### src/rtl/request_encoder_pkg.sv
// Shared widths, code type and one-hot helper for the 8-line request encoder.
// Round-robin priority is selected by defining REQUEST_ENCODER_RR_EN.
package request_encoder_pkg;

  localparam int unsigned REQ_W  = 8;
  localparam int unsigned CODE_W = 3;

  typedef logic [CODE_W-1:0] code_t;

  function automatic logic [REQ_W-1:0] onehot(input code_t c);
    logic [REQ_W-1:0] one;
    one = REQ_W'(1);
    return one << c;
  endfunction

endpackage

### src/rtl/prio_pick8.sv
// Combinational priority picker: lowest set bit at or after start_i, wrapping 7 -> 0.
// Reports index 0 with found_o low when the vector is empty.
module prio_pick8
  import request_encoder_pkg::*;
(
  input  logic [REQ_W-1:0] vec_i,
  input  code_t            start_i,
  output logic             found_o,
  output code_t            idx_o
);

  always_comb begin
    found_o = 1'b0;
    idx_o   = '0;
    for (int i = 0; i < int'(REQ_W); i++) begin
      code_t j;
      j = code_t'(start_i + code_t'(i));
      if (!found_o && vec_i[j]) begin
        found_o = 1'b1;
        idx_o   = j;
      end
    end
  end

endmodule

### src/rtl/request_encoder8to3.sv
// Collects multi-hot requests into a pending set and presents them one code at a time
// with valid/ready handshake. Define REQUEST_ENCODER_RR_EN for round-robin priority.
module request_encoder8to3
  import request_encoder_pkg::*;
(
  input  logic             clk,
  input  logic             rst_n,
  input  logic [REQ_W-1:0] req,
  output code_t            code,
  output logic             valid,
  input  logic             ready,
  output logic [REQ_W-1:0] pending
);

  logic [REQ_W-1:0] pending_q, pending_d;
  code_t            code_q, code_d;
  logic             valid_q, valid_d;

  logic             fire;
  logic             load;
  logic [REQ_W-1:0] clr;
  logic [REQ_W-1:0] source;
  logic             pick_found;
  code_t            pick_idx;
  code_t            start;

`ifdef REQUEST_ENCODER_RR_EN
  code_t ptr_q, ptr_d;

  // Search begins just after the line granted this cycle.
  always_comb begin
    ptr_d = ptr_q;
    if (fire) begin
      ptr_d = code_t'(code_q + code_t'(1));
    end
  end

  assign start = ptr_d;

  always_ff @(posedge clk) begin
    if (!rst_n) begin
      ptr_q <= '0;
    end else begin
      ptr_q <= ptr_d;
    end
  end
`else
  assign start = '0;
`endif

  always_comb begin
    fire      = valid_q & ready;
    clr       = fire ? onehot(code_q) : '0;
    // A request arriving on the line being cleared re-arms it.
    pending_d = (pending_q & ~clr) | req;
    source    = pending_q & ~clr;
    load      = !valid_q || fire;
  end

  prio_pick8 u_pick (
    .vec_i   (source),
    .start_i (start),
    .found_o (pick_found),
    .idx_o   (pick_idx)
  );

  always_comb begin
    valid_d = valid_q;
    code_d  = code_q;
    if (load) begin
      valid_d = pick_found;
      code_d  = pick_idx;
    end
  end

  always_ff @(posedge clk) begin
    if (!rst_n) begin
      pending_q <= '0;
      code_q    <= '0;
      valid_q   <= 1'b0;
    end else begin
      pending_q <= pending_d;
      code_q    <= code_d;
      valid_q   <= valid_d;
    end
  end

  assign code    = code_q;
  assign valid   = valid_q;
  assign pending = pending_q;

endmodule

### config.mk
export PLATFORM = asap7
export DESIGN_NAME = request_encoder8to3
export DESIGN_NICKNAME = d
export VERILOG_FILES = /design/src/rtl/request_encoder_pkg.sv /design/src/rtl/prio_pick8.sv /design/src/rtl/request_encoder8to3.sv
export SDC_FILE = /design/constraint.sdc
export NUM_CORES = 1
export LEC_CHECK = 0
export CAP_MARGIN = 30
export CORE_MARGIN = 0.75
export CORE_UTILIZATION = 50
export CORNER = WC
export CTS_CLUSTER_DIAMETER = 15
export DETAILED_ROUTE_END_ITERATION = 6
export DONT_BUFFER_PORTS = 1
export PLACE_DENSITY_LB_ADDON = 0.1
export RECOVER_POWER = 25
export SLEW_MARGIN = 20
export SYNTH_ARGS = -nofsm -noshare
export SYNTH_HDL_FRONTEND = slang
export SYNTH_SLANG_ARGS = --single-unit
### constraint.sdc
# times in ps, capacitances in fF
create_clock -name clk -period 346 [get_ports clk]
set_clock_uncertainty 10 [all_clocks]
set_input_delay 17.3 -clock clk [delete_from_list [all_inputs] [get_ports clk]]
set_output_delay 17.3 -clock clk [all_outputs]
set_load 3 [all_outputs]
==> impl_metrics.json, run 1 <==
{
  "avgSynthCellArea_um2": 0.120,
  "die_height_um": 5.78,
  "slew_headroom_pct": 73.7,
  "path_clk_slew_ps": 38,
  "violations": "negative setup slack",
  "htreeDepth": 1,
  "wire_per_inst_um": 1.36,
  "firstDrtPassIters": 2,
  "ys_seq_area_share_pct": 38.2,
  "grt_use_total_pct": 8.56,
  "setup_slack_ps": -47.9,
  "area_growth_pct": 53.0,
  "numCtsBuffers": 3,
  "startpoint_type": "register",
  "routabilityCongestion": 0.506,
  "wl_m4_um": 23,
  "end_kind": "register",
  "cts_tree": "done",
  "period_needed_ps": 394,
  "grt.overflow.total": 0,
  "m2_length_um": 77,
  "rsz0062_at_grt": "true",
  "die_x_um": 5.78,
  "synth_cell_type_count": 23,
  "grt_pass1_vias": 886,
  "worstSkewPairLatency_ps": 62,
  "layout-drive-gt1-share_pct": 62.2,
  "ant_nets": 0,
  "vias_per_cell": 5.82,
  "port-buffer-count": 0,
  "cts_root_buf": "BUFx2",
  "routed_wl_um": 213,
  "cts_sinks": 12,
  "synth-seq-cells": 12,
  "std_cell_rows": 15,
  "initial_core_util_pct": 53.0,
  "post_dp_cell_area_um2": 12.0,
  "fin_crit_sh_pct": 114,
  "vias": 914,
  "worstPathRequired_ps": 380,
  "cp_max_fo": 6,
  "cap_violations": 0,
  "setup_viol": 4,
  "hp-class": "in -> reg",
  "ys_warn_count": 1,
  "fin_setup_tns_ps": -145,
  "tightest_slew_ps": 84.1,
  "route.m3.wl_um": 98,
  "worst_ep_arrival_time_ps": 428,
  "drc": 0,
  "cts_buffer_depth": 2,
  "outcome": "finished, violations left",
  "critPathKind": "reg -> reg",
  "max-vdd-ir-drop_mv": 2.33,
  "grt_pass1_wl_um": 364,
  "num_io_pins": 23,
  "grt_max_degree": 13,
  "synth.net_count": 87,
  "finalNetCount": 139,
  "drt_iter0_drc": 4,
  "syn_area_um2": 9.16,
  "power_uw": 87.9,
  "diodes": 0,
  "dieArea_um2": 33.4,
  "synthCells": 76,
  "powerDensity_mw_per_mm2": 6270,
  "hold_viol": 0,
  "place.detailed.hpwl_um": 153,
  "core_um2": 17.3,
  "fin_util_pct": 81.1,
  "fmax_ghz": 2.54,
  "r2r_setup_slack_ps": -48,
  "total_leakage_power_uw": 0.170,
  "fin_area_um2": 14.0,
  "slew_violations": 0
}
-- power breakdown --
part / leakage (uW) / switching (uW) / internal [uW]
Clock: 0.00471 / 11.7 / 11.0
Combinational: 0.130 / 12.6 / 15.5
Sequential: 0.0353 / 2.39 / 34.5
Total: 0.170 / 26.7 / 61.0
-- Yosys cell counts --
| library cell | n | share of area, % |
|---|---|---|
| INVx3 | 1 | 0.80 |
| AND5x1 | 1 | 1.3 |
| NAND2x1 | 1 | 0.96 |
| INVx1 | 12 | 5.7 |
| NOR3x1 | 1 | 1.8 |
| AND4x1 | 1 | 1.1 |
| OR5x1 | 2 | 2.5 |
| BUFx2 | 1 | 0.80 |
| OA21x2 | 14 | 16 |
| AND3x2 | 1 | 1.1 |
| AOI21x1 | 4 | 5.1 |
| INVx2 | 1 | 0.64 |
| DFFHQNx1 | 12 | 38 |
| OR3x1 | 1 | 0.96 |
| INVx4 | 1 | 0.96 |
| AO22x1 | 1 | 1.4 |
| AO32x1 | 1 | 1.3 |
| OA211x2 | 2 | 2.5 |
| OR2x2 | 1 | 0.96 |
| AND3x1 | 2 | 1.9 |
| AND2x2 | 5 | 4.8 |
| AO21x1 | 7 | 6.7 |
| NOR2x1 | 3 | 2.9 |
-- what timing repair did --
action	4_1_cts	5_1_grt
endpoints found under the hold margin	12	0
hold buffers	19	0
setup buffers	3	0
pin swaps	2	5
gates resized for setup	1	1
endpoints found under the setup margin	4	4
-- cell families (layout without fill, tap and decap cells) --
logic type | count (synthesis) | after routing | share of synthesized area [%]
AOI/OAI and AO/OA | 29 | 29 | 32.6
and+or+nand+nor | 19 | 19 | 20.2
buffers and inverters | 16 | 67 | 8.92
DFF | 12 | 12 | 38.2
-- placed cells by master (no fill, tap or decap), types with 2 or more instances in the layout --
cell	n
AND2x2	5
BUFx3	2
NOR2x1	3
OA21x2	14
INVx1	12
DFFHQNx1	12
AOI21x1	4
OA211x2	2
OR5x1	2
AND3x1	2
BUFx2	48
AO21x1	7
-- state kept, by name, indices dropped and copies added (netlist names) --
| register | flops |
|---|---|
| pending | 8 |
| code | 3 |
| valid | 1 |
-- routing by layer --
layer / vias to the layer above / GRT usage (%) / part of all wire [%]
M1: 363 / - / -
M2: 464 / 18.1 / 36
M3: 68 / 16.4 / 46
M4: 19 / 2.17 / 11
M5: 0 / 5.18 / 6.6
M6: 0 / 0 / 0
M7: - / 0 / 0
-- cell type report --
cell class | count | area [um2]
timing repair buffer | 48 | 3.60
fill | 92 | 3.27
tap | 30 | 0.875
multi-input combinational | 48 | 4.96
clock buffer | 4 | 0.335
inverter | 15 | 0.744
sequential | 12 | 3.50
-- stage by stage --
stage	worst slack, ps	cells	hold slack (ps)
3_5_place_dp	-41.5	131	13.4
6_report	-47.9	157	0.691
5_1_grt	-58.3	157	0.838
2_1_floorplan	-50.1	76	24.5
4_1_cts	-44.6	157	0.619
3_3_place_gp	-45.8	131	13.2
-- final timing paths --
path | startpoint | end | cells past startpoint
max | code[0]$_SDFFE_PN0P_ | code[1]$_SDFFE_PN0P_ | 6
min | ready | valid$_SDFFE_PN0P_ | 3
max reg2reg | code[0]$_SDFFE_PN0P_ | code[1]$_SDFFE_PN0P_ | 6
min reg2reg | pending[7]$_SDFF_PN0_ | pending[7]$_SDFF_PN0_ | 3
-- critical path: stages, from the launching register on --
cell and delay [ps]:
DFFHQNx1 112, INVx2 26, OR5x1 71, AO22x2 51
OA211x2 53, NOR3x1 18, OA21x2 33
Power figures use the tool's default switching activity.
==> inputs of run 2 (changes only) <==
--- a/config.mk
+++ b/config.mk
@@ -12,7 +12,7 @@
 export CTS_CLUSTER_DIAMETER = 15
 export DETAILED_ROUTE_END_ITERATION = 6
 export DONT_BUFFER_PORTS = 1
-export PLACE_DENSITY_LB_ADDON = 0.1
+export PLACE_DENSITY = 0.74
 export RECOVER_POWER = 25
 export SLEW_MARGIN = 20
 export SYNTH_ARGS = -nofsm -noshare
==> run 2 against run 1 <==
  * The flow still finishes with violations (negative setup slack)
  * Critical path depth unchanged
  * Routed wire length up 1.9%
  * Setup slack better by 9.2 ps
  * Fmax up 2.4%
  * Worst hold slack improved by 1.5 ps
  * Global-route usage is 0.15 points lower
  * Utilization decreased by 1.9 points
  * Final cell count fell by 1.9%
  * Non-clock buffer count decreased by 2
  * Combinational power decreased by 1%
  * Clock power is 23% lower
  * Critical path type unchanged
  * Critical endpoint unchanged
==> impl_metrics.json, run 2 (same netlist as run 1, synthesis figures left out) <==
{
  "outcome": "finished, violations left",
  "violations": "negative setup slack",
  "setup_viol": 4,
  "fin_util_pct": 79.2,
  "htreeDepth": 1,
  "vias_per_cell": 5.99,
  "hp-class": "in -> reg",
  "mostFrequentLayoutCell": "BUFx2",
  "fin_crit_sh_pct": 111,
  "grtUsagem2_pct": 18.2,
  "end_kind": "register",
  "vias": 922,
  "slowest_delay_ps": 101,
  "grt_use_total_pct": 8.41,
  "layout-drive-gt1-share_pct": 62.1,
  "layout_common_cells": "47 x BUFx2, 14 x OA21x2, 12 x INVx1, 12 x DFFHQNx1, 7 x AO21x1",
  "grt_pass1_wl_um": 359,
  "slew_violations": 0,
  "slowest_stage": "DFFHQNx1",
  "fillers": 81,
  "initial_core_util_pct": 53.0,
  "drc": 0,
  "grt_pass1_vias": 830,
  "dieArea_um2": 33.4,
  "ant_nets": 0,
  "drt_iter0_drc": 10,
  "cts_sinks": 12,
  "max-vdd-ir-drop_mv": 1.95,
  "startpoint_type": "register",
  "use_m3_pct": 15.9,
  "tightest_slew_ps": 73.0,
  "numCtsBuffers": 3,
  "rsz0062_at_grt": "true",
  "slew_headroom_pct": 77.2,
  "wire_per_inst_um": 1.41,
  "grt_max_degree": 13,
  "finalNetCount": 137,
  "diodes": 0,
  "pre_cts_ws_ps": -35.8,
  "cts_root_buf": "BUFx2",
  "cap_violations": 0,
  "num_io_pins": 23,
  "largest_register_ffs": 8,
  "hold_viol": 0,
  "place.detailed.hpwl_um": 159,
  "die_x_um": 5.78,
  "total_leakage_power_uw": 0.162,
  "worst_ep_arrival_time_ps": 422,
  "core_um2": 17.3,
  "setup_slack_ps": -38.7,
  "grt.overflow.total": 0,
  "critical_path.cell_chain": "INVx4, OR5x1, AO22x2, OA211x2, NOR3x1, OA21x2",
  "std_cell_rows": 15,
  "routed_wl_um": 217,
  "powerDensity_mw_per_mm2": 6010,
  "fmax_ghz": 2.60,
  "worstPathRequired_ps": 384,
  "die_height_um": 5.78,
  "routabilityCongestion": 0.483,
  "path_clk_slew_ps": 37,
  "post_dp_cell_area_um2": 11.9,
  "critPathKind": "reg -> reg",
  "period_needed_ps": 385,
  "port-buffer-count": 0,
  "cts_tree": "done",
  "area_growth_pct": 49.5,
  "fin_area_um2": 13.7,
  "m4_usage_pct": 3.69,
  "worstSkewPairLatency_ps": 62,
  "cts_buffer_depth": 2,
  "cp_max_fo": 4,
  "firstDrtPassIters": 2,
  "gr-max-usage-layer": "M2"
}
==> run 2: metrics by stage <==
step / power, uW / hold WS (ps) / TNS [ps] / std cells
after floorplan: 54.9 / 24.5 / -138 / 76
after detailed placement: 61.9 / 13.2 / -98.6 / 130
final: 82.2 / 2.20 / -112 / 154
after CTS: 81.3 / 0.402 / -96.0 / 152
after global routing: 84.7 / 1.70 / -147 / 154
after global placement: 61.6 / 13.2 / -84.2 / 130
==> run 2: area by class of cell <==
cell class,count,area [um2],area share [%]
multi-input combinational,48,4.97,36.3
sequential,12,3.50,25.6
timing repair buffer,46,3.38,24.7
tap,30,0.875,6.39
inverter,15,0.744,5.43
clock buffer,3,0.219,1.60
==> run 2: where the power goes <==
part           switching, uW  leakage (uW)  internal [uW]
sequential              2.29        0.0353           34.6
combinational           12.7         0.124           15.0
clock                   10.5       0.00283           6.96
==> run 2: final timing paths <==
kind,start,to,slack [ps],cells after the start
worst max-delay path,code[1]$_SDFFE_PN0P_,code[1]$_SDFFE_PN0P_,-39,6
worst min-delay path,ready,code[0]$_SDFFE_PN0P_,2,3
worst max register to register,code[1]$_SDFFE_PN0P_,code[1]$_SDFFE_PN0P_,-39,6
worst min register to register,pending[7]$_SDFF_PN0_,pending[7]$_SDFF_PN0_,136,3
==> run 2: timing repair <==
item                                   in CTS  in global routing
endpoints found under the hold margin      12                  1
gates cloned                                0                  0
setup endpoints to repair                   3                  6
resized for setup                           1                  0
pin swaps                                   4                  0
hold buffers                               18                  1
setup buffers                               1                  1
==> run 2: critical path, delay by kind of cell (launching register included) <==
family	cells	cell delay [ps]
compound gates	3	139
buf+inv	1	19
flops	1	101
simple gates	2	101
==> run 2: routing by layer <==
metal	up-vias	routed length, um
M1	358	-
M2	479	79
M3	65	103
M4	20	22
M5	0	11
M6	0	0
M7	-	0
==> inputs of run 3 (changes only) <==
--- a/config.mk
+++ b/config.mk
@@ -5,14 +5,14 @@
 export SDC_FILE = /design/constraint.sdc
 export NUM_CORES = 1
 export LEC_CHECK = 0
+export BUFFER_PORTS_ARGS = -buffer_cell BUFx2_ASAP7_75t_R
 export CAP_MARGIN = 30
 export CORE_MARGIN = 0.75
-export CORE_UTILIZATION = 50
+export CORE_UTILIZATION = 45
 export CORNER = WC
 export CTS_CLUSTER_DIAMETER = 15
 export DETAILED_ROUTE_END_ITERATION = 6
-export DONT_BUFFER_PORTS = 1
-export PLACE_DENSITY = 0.74
+export PLACE_DENSITY = 0.79
 export RECOVER_POWER = 25
 export SLEW_MARGIN = 20
 export SYNTH_ARGS = -nofsm -noshare
==> run 3 against run 2 <==
  * The run still ends with negative setup slack unresolved
  * Final area rose by 9.9%
  * Final cell count rose by 9.7%
  * Sequential power barely moved
  * Setup slack got worse by 5.7 ps
  * Non-clock buffer count rose by 12
  * First-iteration DRC count fell by 60%
  * Flip-flop and latch count did not move
  * Total power rose by 11%
  * Fmax fell by 1.5%
  * Critical endpoint unchanged
==> impl_metrics.json, run 3 (same netlist as run 1, synthesis figures left out) <==
{
  "max-vdd-ir-drop_mv": 1.94,
  "hp-class": "in -> reg",
  "powerDensity_mw_per_mm2": 6040,
  "core_um2": 19.4,
  "dieArea_um2": 36.1,
  "cts_root_buf": "BUFx2",
  "layout-drive-gt1-share_pct": 65.7,
  "total_leakage_power_uw": 0.188,
  "port-buffer-count": 22,
  "cp_max_fo": 5,
  "grt_pass1_vias": 924,
  "critPathKind": "reg -> reg",
  "diodes": 0,
  "cts_buffer_depth": 2,
  "die_height_um": 6.01,
  "place.detailed.hpwl_um": 160,
  "path_clk_slew_ps": 36,
  "firstDrtPassIters": 3,
  "wire_per_inst_um": 1.42,
  "wl_m4_um": 21,
  "tightest_slew_ps": 77.9,
  "worst_ep_arrival_time_ps": 423,
  "drt_iter0_drc": 4,
  "hold_viol": 0,
  "post_dp_cell_area_um2": 13.2,
  "grt_pass1_wl_um": 384,
  "grt_use_total_pct": 8.70,
  "cts_tree": "done",
  "fin_util_pct": 77.7,
  "grt_max_degree": 13,
  "vias": 937,
  "rsz0062_at_grt": "true",
  "vias_per_cell": 5.54,
  "end_kind": "register",
  "htreeDepth": 1,
  "fin_crit_sh_pct": 113,
  "setup_viol": 6,
  "worstSkewPairLatency_ps": 61,
  "drc": 0,
  "routed_wl_um": 240,
  "layout_common_cells": "53 x BUFx2, 14 x OA21x2, 12 x INVx1, 12 x DFFHQNx1",
  "setup_slack_ps": -44.4,
  "cap_violations": 0,
  "m2_length_um": 87,
  "std_cell_rows": 16,
  "numCtsBuffers": 3,
  "initial_core_util_pct": 47.3,
  "routabilityCongestion": 0.504,
  "period_needed_ps": 390,
  "die_x_um": 6.01,
  "grt.overflow.total": 0,
  "slew_headroom_pct": 75.7,
  "ant_nets": 0,
  "fmax_ghz": 2.56,
  "route.m3.wl_um": 119,
  "largest_register_ffs": 8,
  "fin_area_um2": 15.0,
  "num_io_pins": 23,
  "cts_sinks": 12,
  "finalNetCount": 149,
  "startpoint_type": "register",
  "violations": "negative setup slack",
  "slew_violations": 0,
  "worstPathRequired_ps": 379,
  "outcome": "finished, violations left",
  "mostFrequentLayoutCell": "BUFx2",
  "area_growth_pct": 64.3
}
-- run 3: timing repair --
action | 4_1_cts | 5_1_grt
endpoints found under the hold margin | 10 | 0
pin swaps | 4 | 5
resized for setup | 7 | 5
endpoints found under the setup margin | 4 | 6
hold buffers | 10 | 0
setup buffers | 5 | 2
-- run 3: routing by layer --
metal  vias to the layer above  global-route usage, %  part of all wire (%)
M6                           0                      0                     0
M3                          65                   18.8                    50
M5                           0                   3.30                   4.6
M4                          18                   2.56                   8.8
M1                         383                      -                     -
M2                         471                   17.5                    36
M7                           -                      0                     0
-- run 3: final timing paths --
path	cells past startpoint	endpoint	from	slack, ps
max	6	code[1]$_SDFFE_PN0P_	code[0]$_SDFFE_PN0P_	-44
min	3	pending[6]$_SDFF_PN0_	req[6]	5
max reg2reg	6	code[1]$_SDFFE_PN0P_	code[0]$_SDFFE_PN0P_	-44
min reg2reg	3	pending[5]$_SDFF_PN0_	pending[5]$_SDFF_PN0_	122
-- run 3: report_power, final --
group	internal, uW	switching (uW)
registers	34.5	2.47
logic	17.7	13.8
clock network	11.0	11.2
-- run 3: cell type report --
| type | count | area, um2 |
|---|---|---|
| fill | 94 | 4.32 |
| clock buffer | 4 | 0.335 |
| multi-input combinational | 48 | 5.13 |
| timing repair buffer | 58 | 4.40 |
| inverter | 15 | 0.744 |
| tap | 32 | 0.933 |
| sequential | 12 | 3.50 |
-- run 3: metrics by stage --
stage          cells  hold WS, ps  power [uW]  setup WS [ps]  TNS, ps
3_3_place_gp     149         50.0        64.7          -40.8    -99.7
5_1_grt          169         3.15        93.6          -55.4     -219
3_5_place_dp     149         50.3        64.9          -42.9     -103
6_report         169         4.90        90.9          -44.4     -162
2_1_floorplan     76         24.5        54.9          -50.1     -138
4_1_cts          168         4.52        89.9          -39.6     -117
-- run 3: worst max-delay path: stages (launching register included) --
cell and delay [ps]:
DFFHQNx1 109, INVx2 26, OR5x1 67, AO22x2 49
OA211x2 52, NOR3x1 22, OA21x2 35
